--- src/rtl/tone_player.sv ---
// Note-stream square-wave speaker driver: accepts (half-period, duration) notes over
// valid/ready and plays them back-to-back with a registered, glitch-free speaker output.
module tone_player #(
  parameter int DIV_W = 20,
  parameter int DUR_W = 24
) (
  input  logic             clk,
  input  logic             rst,
  input  logic             note_valid,
  output logic             note_ready,
  input  logic [DIV_W-1:0] note_half,
  input  logic [DUR_W-1:0] note_dur,
  output logic             speaker,
  output logic             busy,
  output logic             note_done
);

  typedef enum logic {
    S_IDLE = 1'b0,
    S_PLAY = 1'b1
  } state_t;

  state_t            state_q, state_d;
  logic [DIV_W-1:0]  half_q, half_d;
  logic [DUR_W-1:0]  dur_q, dur_d;
  logic [DIV_W-1:0]  phase_q, phase_d;
  logic [DUR_W-1:0]  dur_cnt_q, dur_cnt_d;
  logic              speaker_q, speaker_d;
  logic              done_q, done_d;

  logic              last;
  logic              xfer;
  logic [DUR_W-1:0]  dur_eff;

  // dur_q always holds a value >= 1 while playing, so dur_q-1 cannot wrap there
  assign last       = (state_q == S_PLAY) && (dur_cnt_q == dur_q - DUR_W'(1));
  assign note_ready = (state_q == S_IDLE) || last;
  assign xfer       = note_valid && note_ready;
  assign dur_eff    = (note_dur == '0) ? DUR_W'(1) : note_dur;

  always_comb begin
    state_d   = state_q;
    half_d    = half_q;
    dur_d     = dur_q;
    phase_d   = phase_q;
    dur_cnt_d = dur_cnt_q;
    speaker_d = speaker_q;
    done_d    = 1'b0;

    if (state_q == S_PLAY) begin
      dur_cnt_d = dur_cnt_q + DUR_W'(1);
      if (half_q == '0) begin
        phase_d   = '0;
        speaker_d = 1'b0;
      end else if (phase_q == half_q - DIV_W'(1)) begin
        phase_d   = '0;
        speaker_d = ~speaker_q;
      end else begin
        phase_d = phase_q + DIV_W'(1);
      end

      // note end overrides any toggle landing on the same edge
      if (last) begin
        state_d   = S_IDLE;
        phase_d   = '0;
        dur_cnt_d = '0;
        speaker_d = 1'b0;
        done_d    = 1'b1;
      end
    end

    if (xfer) begin
      state_d   = S_PLAY;
      half_d    = note_half;
      dur_d     = dur_eff;
      phase_d   = '0;
      dur_cnt_d = '0;
      speaker_d = 1'b0;
    end
  end

  always_ff @(posedge clk) begin
    if (rst) begin
      state_q   <= S_IDLE;
      half_q    <= '0;
      dur_q     <= '0;
      phase_q   <= '0;
      dur_cnt_q <= '0;
      speaker_q <= 1'b0;
      done_q    <= 1'b0;
    end else begin
      state_q   <= state_d;
      half_q    <= half_d;
      dur_q     <= dur_d;
      phase_q   <= phase_d;
      dur_cnt_q <= dur_cnt_d;
      speaker_q <= speaker_d;
      done_q    <= done_d;
    end
  end

  assign speaker   = speaker_q;
  assign busy      = (state_q == S_PLAY);
  assign note_done = done_q;

endmodule

--- config.mk ---
export PLATFORM = ihp-sg13g2
export DESIGN_NAME = tone_player
export DESIGN_NICKNAME = d
export VERILOG_FILES = /design/src/rtl/tone_player.sv
export SDC_FILE = /design/constraint.sdc
export NUM_CORES = 1
export LEC_CHECK = 0
export CAP_MARGIN = 20
export CORE_MARGIN = 35
export CORE_UTILIZATION = 64
export CTS_CLUSTER_SIZE = 6
export DETAILED_ROUTE_END_ITERATION = 8
export DONT_BUFFER_PORTS = 1
export HOLD_SLACK_MARGIN = 0.03
export MAX_ROUTING_LAYER = Metal4
export PLACE_DENSITY = 0.95
export SYNTH_ARGS = -nofsm -noshare
export SYNTH_HDL_FRONTEND = slang
export SYNTH_SLANG_ARGS = --single-unit
--- constraint.sdc ---
create_clock -name clk -period 2.39 [get_ports clk]
set_input_delay 0.3585 -clock clk [delete_from_list [all_inputs] [get_ports clk]]
set_output_delay 0.3585 -clock clk [all_outputs]
set_load 0.05 [all_outputs]
==> out/results.tsv, run 1 <==
metric	value	unit
outcome	complete, but fails checks	
failed_checks	max-fanout violations	
antenna_cells	0	
clkPwrFrac	26.4	%
layout_common_cells	dfrbpq_1 (91), tiehi (91), nor2_1 (69)	
drtAntennaViolNets	0	
drive_gt1_share	6.364	%
p_switching	0.6087	mW
dp_cells	745	
vdd_ir_drop_max	0.004862	V
cp_common_cell	nand4_1	
synthCells	674	
core.rowCount	33	
synth_seq_cells	91	
tightest_slew	0.4127	ns
comb_power_share	9.9	%
crit_required	2.03	ns
fillers	715	
fin_nets	814	
power_density	300.4	mW/mm2
cp-start-kind	register	
n_tap_cell	0	
cts.reportedPaths.clkPinSlew	0.04	ns
crit_buf_inv	1	
endpoint_kind	output port	
crit_type	register to output port	
worstPathArrival	1.88	ns
fmax	0.4461	GHz
portBuffers	0	
routed_wl	19630	um
htree_levels	4	
setup_viol	0	
synthesis.area	0.01048	mm2
cp_max_fo	5	
avgSynthCellArea	15.55	um2
grt_pass1_vias	4703	
holdBufCountCts	0	
grt.overflow.total	0	
setup_tns	0	ns
wl_per_cell	25.49	um
grt_usage	9.195	%
synth-warning-count	1	
synth.distinct_cells	35	
dieArea	0.03919	mm2
grt_first_pass_wirelength	30660	um
die_h	198.0	um
cts_tree	built	
hold_viol	0	
drv_fanout	1	
firstDrtPassIters	5	
cap_violations	0	
skew	0.007959	ns
syn_to_final_growth	7.221	%
cts_buffer_depth	2	
fin_crit_sh	93.79	%
numCtsBuffers	17	
final_area	0.01123	mm2
fin_cells	770	
swShare	18.04	%
synth.yosys.seq_area_share	42.55	%
routabilityCongestion	0.6587	
cp_slowest_cell	nand4_1	
dpl_cell_area	0.01078	mm2
cpLargestDelayFamily	simple AND/OR/NAND/NOR gates	
antenna_found_initial	0	
r2r_slack	0.17	ns
cts_root_buf	buf_4	
drv_slew	0	
hold_path_class	input pin to register	
vias	4900	
grt_max_degree	51	
viasPerCell	6.364	
finalPower	3.375	mW
dr.first_iter.drc_count	325	
slowest_delay	0.25	ns
timing.slew.headroom	83.54	%
chipWidth	198.0	um
p_int	2.766	mW
cts.sinks	91	
path_cells	nor4_2 > nand4_1 > buf_1 > nor4_1 > nor3_1 > nor2_1 > nand4_1 > nand2_2	
clk-insertion-delay-late	0.34	ns
p_leak	349.6	nW
p_seq_share	63.7	%
dp_hpwl	15560	um
core	0.01593	mm2
start_util	65.79	%
io_pins	51	
drc	0	
period_minus_slack	2.242	ns
==> timing repair <==
| item | CTS | global route |
|---|---|---|
| setup buffers | 1 | 2 |
| setup endpoints to repair | 1 | 15 |
| gates resized for setup | 2 | 2 |
| pin swaps | 2 | 2 |
==> per-layer routing <==
metal | wire [um] | GRT usage (%) | part of all wire, % | vias to the layer above
Metal4 | 1284 | 0.1778 | 6.5 | 0
Metal1 | - | - | - | 2438
Metal2 | 10460 | 17.69 | 53 | 2215
Metal5 | 0 | - | 0 | -
Metal3 | 7888 | 9.606 | 40 | 247
==> power by group through the flow <==
stage                     logic [mW]  clock network [mW]  registers, mW
after floorplan                0.303                   0           2.15
after global placement         0.298                   0           2.17
after detailed placement       0.317                   0           2.17
after CTS                      0.323               0.907           2.15
after global routing           0.364               0.958           2.15
final                          0.335               0.892           2.15
==> sequential cells by signal, indices dropped and copies added (netlist names) <==
| register | flops |
|---|---|
| dur_cnt_q | 24 |
| dur_q | 24 |
| half_q | 20 |
| phase_q | 20 |
| busy | 1 |
| note_done | 1 |
| speaker | 1 |
==> metrics by stage <==
stage,util (%),hold WS (ns),setup WS [ns]
4_1_cts,70.43,0.07708,0.1252
5_1_grt,70.54,0.07061,-0.02851
3_3_place_gp,67.68,0.3140,0.2215
3_5_place_dp,67.68,0.3147,0.1003
6_report,70.54,0.07607,0.1484
2_1_floorplan,-,0.2901,0.3625
==> logic make-up (layout without fill, tap and decap cells) <==
family                 count (synthesis)  count (layout)  share of synthesized area, %
AND/OR/NAND/NOR                      342             342                         29.75
other                                  1              91                       0.06927
XOR/XNOR                              76              76                         10.53
buffers and inverters                 63              69                         6.199
multiplexers                          12              12                         2.078
flip-flops                            91              91                         42.55
AO/OA/AOI/OAI                         89              89                         8.829
==> cell type report <==
cell class	count	area [um2]	share of cell area (%)
clock inverter	5	27.22	0.2422
clock buffer	17	391.9	3.488
inverter	16	87.09	0.7752
tie	91	660.4	5.879
sequential	91	4458	39.68
multi-input combinational	519	5376	47.85
timing repair buffer	31	234.1	2.083
==> Yosys cell counts <==
library cell / instances / area, um2
dfrbpq_1: 91 / 4458
nor2_1: 69 / 500.8
nand2_1: 62 / 450.0
nand2b_1: 50 / 453.6
a21oi_1: 49 / 444.5
xnor2_1: 43 / 624.2
xor2_1: 33 / 479.0
buf_1: 28 / 203.2
nor3_1: 26 / 235.9
nor2b_1: 22 / 199.6
nand3_1: 18 / 163.3
nand4_1: 18 / 196.0
inv_1: 16 / 87.09
nor4_1: 13 / 141.5
o21ai_1: 13 / 117.9
and2_1: 12 / 108.9
mux2_1: 12 / 217.7
a21oi_2: 11 / 159.7
buf_8: 10 / 235.9
nand2_2: 10 / 108.9
and4_1: 9 / 130.6
nand3b_1: 9 / 114.3
buf_2: 7 / 63.50
a221oi_1: 6 / 87.09
a22oi_1: 6 / 65.09
or2_1: 6 / 54.43
and3_1: 5 / 63.50
or3_1: 5 / 63.50
or4_1: 5 / 72.58
a21o_1: 4 / 50.80
nor4_2: 2 / 43.55
buf_16: 1 / 45.36
buf_4: 1 / 14.52
nor3_2: 1 / 16.33
tiehi: 1 / 7.258
==> path summary, 6_finish.rpt <==
path	cells after the start	endpoint	from
worst max-delay path	8	note_ready	dur_q[1]
worst min-delay path	1	half_q[12]	rst
worst max register to register	13	half_q[18]	dur_q[1]
worst min register to register	2	dur_q[23]	dur_q[23]
(Power assumes the default switching activity.)
==> run 2: changes to the inputs <==
--- a/config.mk
+++ b/config.mk
@@ -7,13 +7,14 @@
 export LEC_CHECK = 0
 export CAP_MARGIN = 20
 export CORE_MARGIN = 35
-export CORE_UTILIZATION = 64
+export CORE_UTILIZATION = 55
+export CTS_CLUSTER_DIAMETER = 80
 export CTS_CLUSTER_SIZE = 6
 export DETAILED_ROUTE_END_ITERATION = 8
 export DONT_BUFFER_PORTS = 1
 export HOLD_SLACK_MARGIN = 0.03
 export MAX_ROUTING_LAYER = Metal4
-export PLACE_DENSITY = 0.95
+export PLACE_DENSITY = 0.73
 export SYNTH_ARGS = -nofsm -noshare
 export SYNTH_HDL_FRONTEND = slang
 export SYNTH_SLANG_ARGS = --single-unit
==> out/results.tsv, run 2 (synthesized netlist as in run 1, its figures left out) <==
metric	value	unit
outcome	complete, but fails checks	
failed_checks	max-fanout violations	
p_leak	476.8	nW
wl_per_cell	24.32	um
core.rowCount	35	
routabilityCongestion	0.6522	
crit_type	register to register	
holdBufCountCts	0	
finalPower	3.376	mW
dpl_cell_area	0.01079	mm2
dr.first_iter.drc_count	227	
final_area	0.01125	mm2
grt_max_degree	51	
cp_max_fo	8	
htree_levels	4	
core	0.01823	mm2
vias	4594	
grt_pass1_vias	4633	
fin_crit_sh	92.87	%
fmax	0.4505	GHz
rsz0062_at_grt	no	
dp_cells	746	
timing.slew.headroom	87.25	%
drv_fanout	1	
cts_buffer_depth	2	
io_pins	51	
fin_nets	815	
worstPathArrival	2.44	ns
chipWidth	208.0	um
routed_wl	18750	um
worst_hold_slack	0.07194	ns
endpoint_kind	register	
fillers	967	
crit_required	2.61	ns
power_density	300.2	mW/mm2
skew	0.003267	ns
layout_common_cells	dfrbpq_1 (91), tiehi (91), nor2_1 (69)	
setup_tns	0	ns
dieArea	0.04327	mm2
fin_ws	0.1705	ns
die_h	208.0	um
cts.reportedPaths.clkPinSlew	0.04	ns
setup_viol	0	
start_util	57.49	%
n_tap_cell	0	
reg.largest.list	dur_cnt_q: 24 flops, dur_q: 24 flops	
antenna_found_initial	0	
hold_viol	0	
syn_to_final_growth	7.325	%
grt_first_pass_wirelength	28980	um
cp-start-kind	register	
fin_cells	771	
drtAntennaViolNets	0	
grt.overflow.total	0	
hold_path_class	input pin to register	
cts_root_buf	buf_4	
drive_gt1_share	6.226	%
vdd_ir_drop_max	0.004002	V
viasPerCell	5.958	
grt_usage	7.996	%
post-route-util	61.70	%
firstDrtPassIters	4	
clk-insertion-delay-late	0.34	ns
antenna_cells	0	
post-place-ws	0.1949	ns
drv_slew	0	
tightest_slew	0.3197	ns
dp_hpwl	14760	um
cap_violations	0	
drc	0	
numCtsBuffers	17	
period_minus_slack	2.220	ns
cts_tree	built	
portBuffers	0	
cts.sinks	91	
## run 2: cell count changes in the layout (fill, tap and decap cells not counted)
| cell | before | now |
|---|---|---|
| and4_1 | 8 | 9 |
| and4_2 | 1 | 0 |
| buf_2 | 5 | 4 |
| buf_4 | 1 | 3 |
| nor3_1 | 25 | 26 |
| nor3_2 | 2 | 1 |
## run 2: what timing repair did
item	in CTS	in global routing
gates resized for setup	1	0
setup buffers	1	2
endpoints found under the setup margin	1	3
pin swaps	1	2
## run 2: final cells by class
cell class,instances,area [um2],area share [%]
clock buffer,17,391.9,3.485
multi-input combinational,519,5367,47.72
clock inverter,5,27.22,0.2420
timing repair buffer,32,254.0,2.259
sequential,91,4458,39.64
inverter,16,87.09,0.7744
tie,91,660.4,5.873
## run 2: per-layer routing
metal   vias up  GRT usage, %  routed length [um]
Metal5        -             -                   0
Metal4        0        0.1018                 409
Metal3       94         9.796                8564
Metal2     2061         13.61                9773
Metal1     2439             -                   -
## run 2: worst paths after layout
kind | from | to | slack (ns) | depth (start not counted)
max | dur_q[4] | dur_q[13] | 0.17 | 13
max reg2reg | dur_q[4] | dur_q[13] | 0.17 | 13
min reg2reg | half_q[15] | half_q[15] | 0.33 | 2
min | rst | half_q[8] | 0.07 | 1
## run 2: critical path, cell delays in order, from the launching register on
cell and delay, ns:
dfrbpq_1 0.21, nor2_1 0.20, and4_1 0.31, and3_1 0.15
o21ai_1 0.08, a221oi_1 0.18, nand4_1 0.12, buf_2 0.12
buf_1 0.08, a21oi_2 0.11, buf_1 0.18, buf_1 0.18
nand2b_1 0.11, a21oi_1 0.07
## run 2: power by group
| part | total, mW | internal, mW | switching, mW |
|---|---|---|---|
| combinational | 0.324 | 0.145 | 0.179 |
| clock | 0.905 | 0.512 | 0.393 |
| sequential | 2.15 | 2.11 | 0.0363 |
| total | 3.38 | 2.77 | 0.609 |
==> run 3: changes to the inputs <==
==> constraint.sdc (replaced) <==
create_clock -name clk -period 2.55 [get_ports clk]
set_input_delay 0.3825 -clock clk [delete_from_list [all_inputs] [get_ports clk]]
set_output_delay 0.3825 -clock clk [all_outputs]
set_load 0.05 [all_outputs]
==> out/results.tsv, run 3 (synthesized netlist as in run 1, its figures left out) <==
metric	value	unit
antenna_found_initial	0	
setup_tns	0	ns
crit_path_start	dur_q[0]	
p_seq_share	64.0	%
period_minus_slack	2.291	ns
cp-endpoint	note_ready	
cts_root_buf	buf_4	
drv_slew	0	
syn_to_final_growth	7.428	%
cts.reportedPaths.clkPinSlew	0.04	ns
drc	0	
timing.slew.headroom	85.73	%
portBuffers	0	
clk-insertion-delay-late	0.34	ns
cp-start-kind	register	
final_area	0.01126	mm2
crit_required	2.17	ns
tightest_slew	0.3577	ns
viasPerCell	5.834	
ff2ff_path_depth	12	
p_int	2.593	mW
numCtsBuffers	17	
setup_viol	0	
dpl_cell_area	0.01079	mm2
vias	4498	
cpLargestDelayFamily	simple AND/OR/NAND/NOR gates	
swShare	17.53	%
cp_slowest_cell	and4_1	
path_cells	nor4_2 > and4_1 > and3_1 > o21ai_1 > a221oi_1 > nand4_1 > nand2_2	
htree_levels	4	
drive_gt1_share	5.966	%
rr_startpoint	dur_q[0]	
grt_pass1_vias	4525	
slowest_delay	0.28	ns
hold_path_class	input pin to register	
crit_type	register to output port	
comb_power_share	9.5	%
io_pins	51	
cts_tree	built	
cts_buffer_depth	2	
drtAntennaViolNets	0	
fin_crit_sh	89.84	%
p_switching	0.5514	mW
rsz0062_at_grt	no	
power_density	279.4	mW/mm2
start_util	57.49	%
cap_violations	0	
endpoint_kind	output port	
dieArea	0.04327	mm2
outcome	complete, but fails checks	
grt_max_degree	51	
grt_usage	7.784	%
reg.largest.list	dur_cnt_q: 24 flops, dur_q: 24 flops	
routabilityCongestion	0.6648	
n_tap_cell	0	
dr.first_iter.drc_count	191	
grt.overflow.total	0	
cts.sinks	91	
drv_fanout	1	
routed_wl	18120	um
die_h	208.0	um
grt_first_pass_wirelength	28280	um
crit_cells	7	
antenna_cells	0	
firstDrtPassIters	4	
vdd_ir_drop_max	0.003999	V
fin_ws	0.2591	ns
hold_viol	0	
wl_per_cell	23.51	um
core.rowCount	35	
layout_common_cells	dfrbpq_1 (91), tiehi (91), nor2_1 (69)	
dp_hpwl	14460	um
chipWidth	208.0	um
p_leak	481.0	nW
crit_buf_inv	0	
failed_checks	max-fanout violations	
core	0.01823	mm2
fillers	957	
worstPathArrival	1.91	ns
fmax	0.4365	GHz
post-place-ws	0.1627	ns
reg2reg_to	half_q[17]	
fin_nets	815	
post-route-util	61.76	%
clkPwrFrac	26.4	%
cp_max_fo	7	
r2r_slack	0.28	ns
skew	0.01137	ns
run 3: worst min-delay path by stage:
stage	to	start	cells after the start
2_1_floorplan	dur_q[23]	dur_q[23]	2
3_3_place_gp	dur_q[18]	dur_q[18]	2
3_5_place_dp	dur_q[7]	dur_q[7]	2
4_1_cts	half_q[7]	rst	1
5_1_grt	half_q[8]	rst	1
6_report	half_q[8]	rst	1
run 3: final cells by class:
class                           instances  area (um2)  share of cell area [%]
Timing Repair Buffer                   32       257.6                   2.289
Inverter                               16       87.09                  0.7737
Clock buffer                           17       391.9                   3.482
Sequential cell                        91        4458                   39.60
Multi-Input combinational cell        519        5374                   47.74
Clock inverter                          5       27.22                  0.2418
Tie cell                               91       660.4                   5.867
run 3: power by group through the flow:
stage          combinational [mW]  clock [mW]  sequential, mW
2_1_floorplan               0.284           0            2.02
3_3_place_gp                0.282           0            2.03
3_5_place_dp                0.290           0            2.03
4_1_cts                     0.295       0.855            2.01
5_1_grt                     0.330       0.910            2.02
6_report                    0.300       0.832            2.01
run 3: per-layer routing:
layer / track usage (%) / part of all wire (%) / wire, um
Metal5: - / 0 / 0
Metal4: 0.02035 / 2.7 / 485
Metal3: 9.498 / 46 / 8370
Metal2: 13.38 / 51 / 9268
run 3: per-stage QoR:
stage          std cells  hold WS [ns]  total power [mW]
2_1_floorplan        764        0.2901             2.301
3_5_place_dp         745        0.3235             2.323
3_3_place_gp         745        0.3146             2.313
5_1_grt              771       0.08658             3.256
6_report             771       0.09312             3.145
4_1_cts              769        0.1040             3.163
run 3: what timing repair did:
action / 4_1_cts / 5_1_grt
pin swaps: 1 / 1
endpoints found under the hold margin: 0 / 0
endpoints found under the setup margin: 1 / 15
hold buffers: 0 / 0
gates resized for setup: 1 / 1
setup buffers: 2 / 2
run 3: worst register-to-register path: cells and delay by family, from the launching register on:
family | cells | stage delay (ns)
compound gates | 4 | 0.44
flops | 1 | 0.22
buf+inv | 3 | 0.49
simple gates | 5 | 0.98
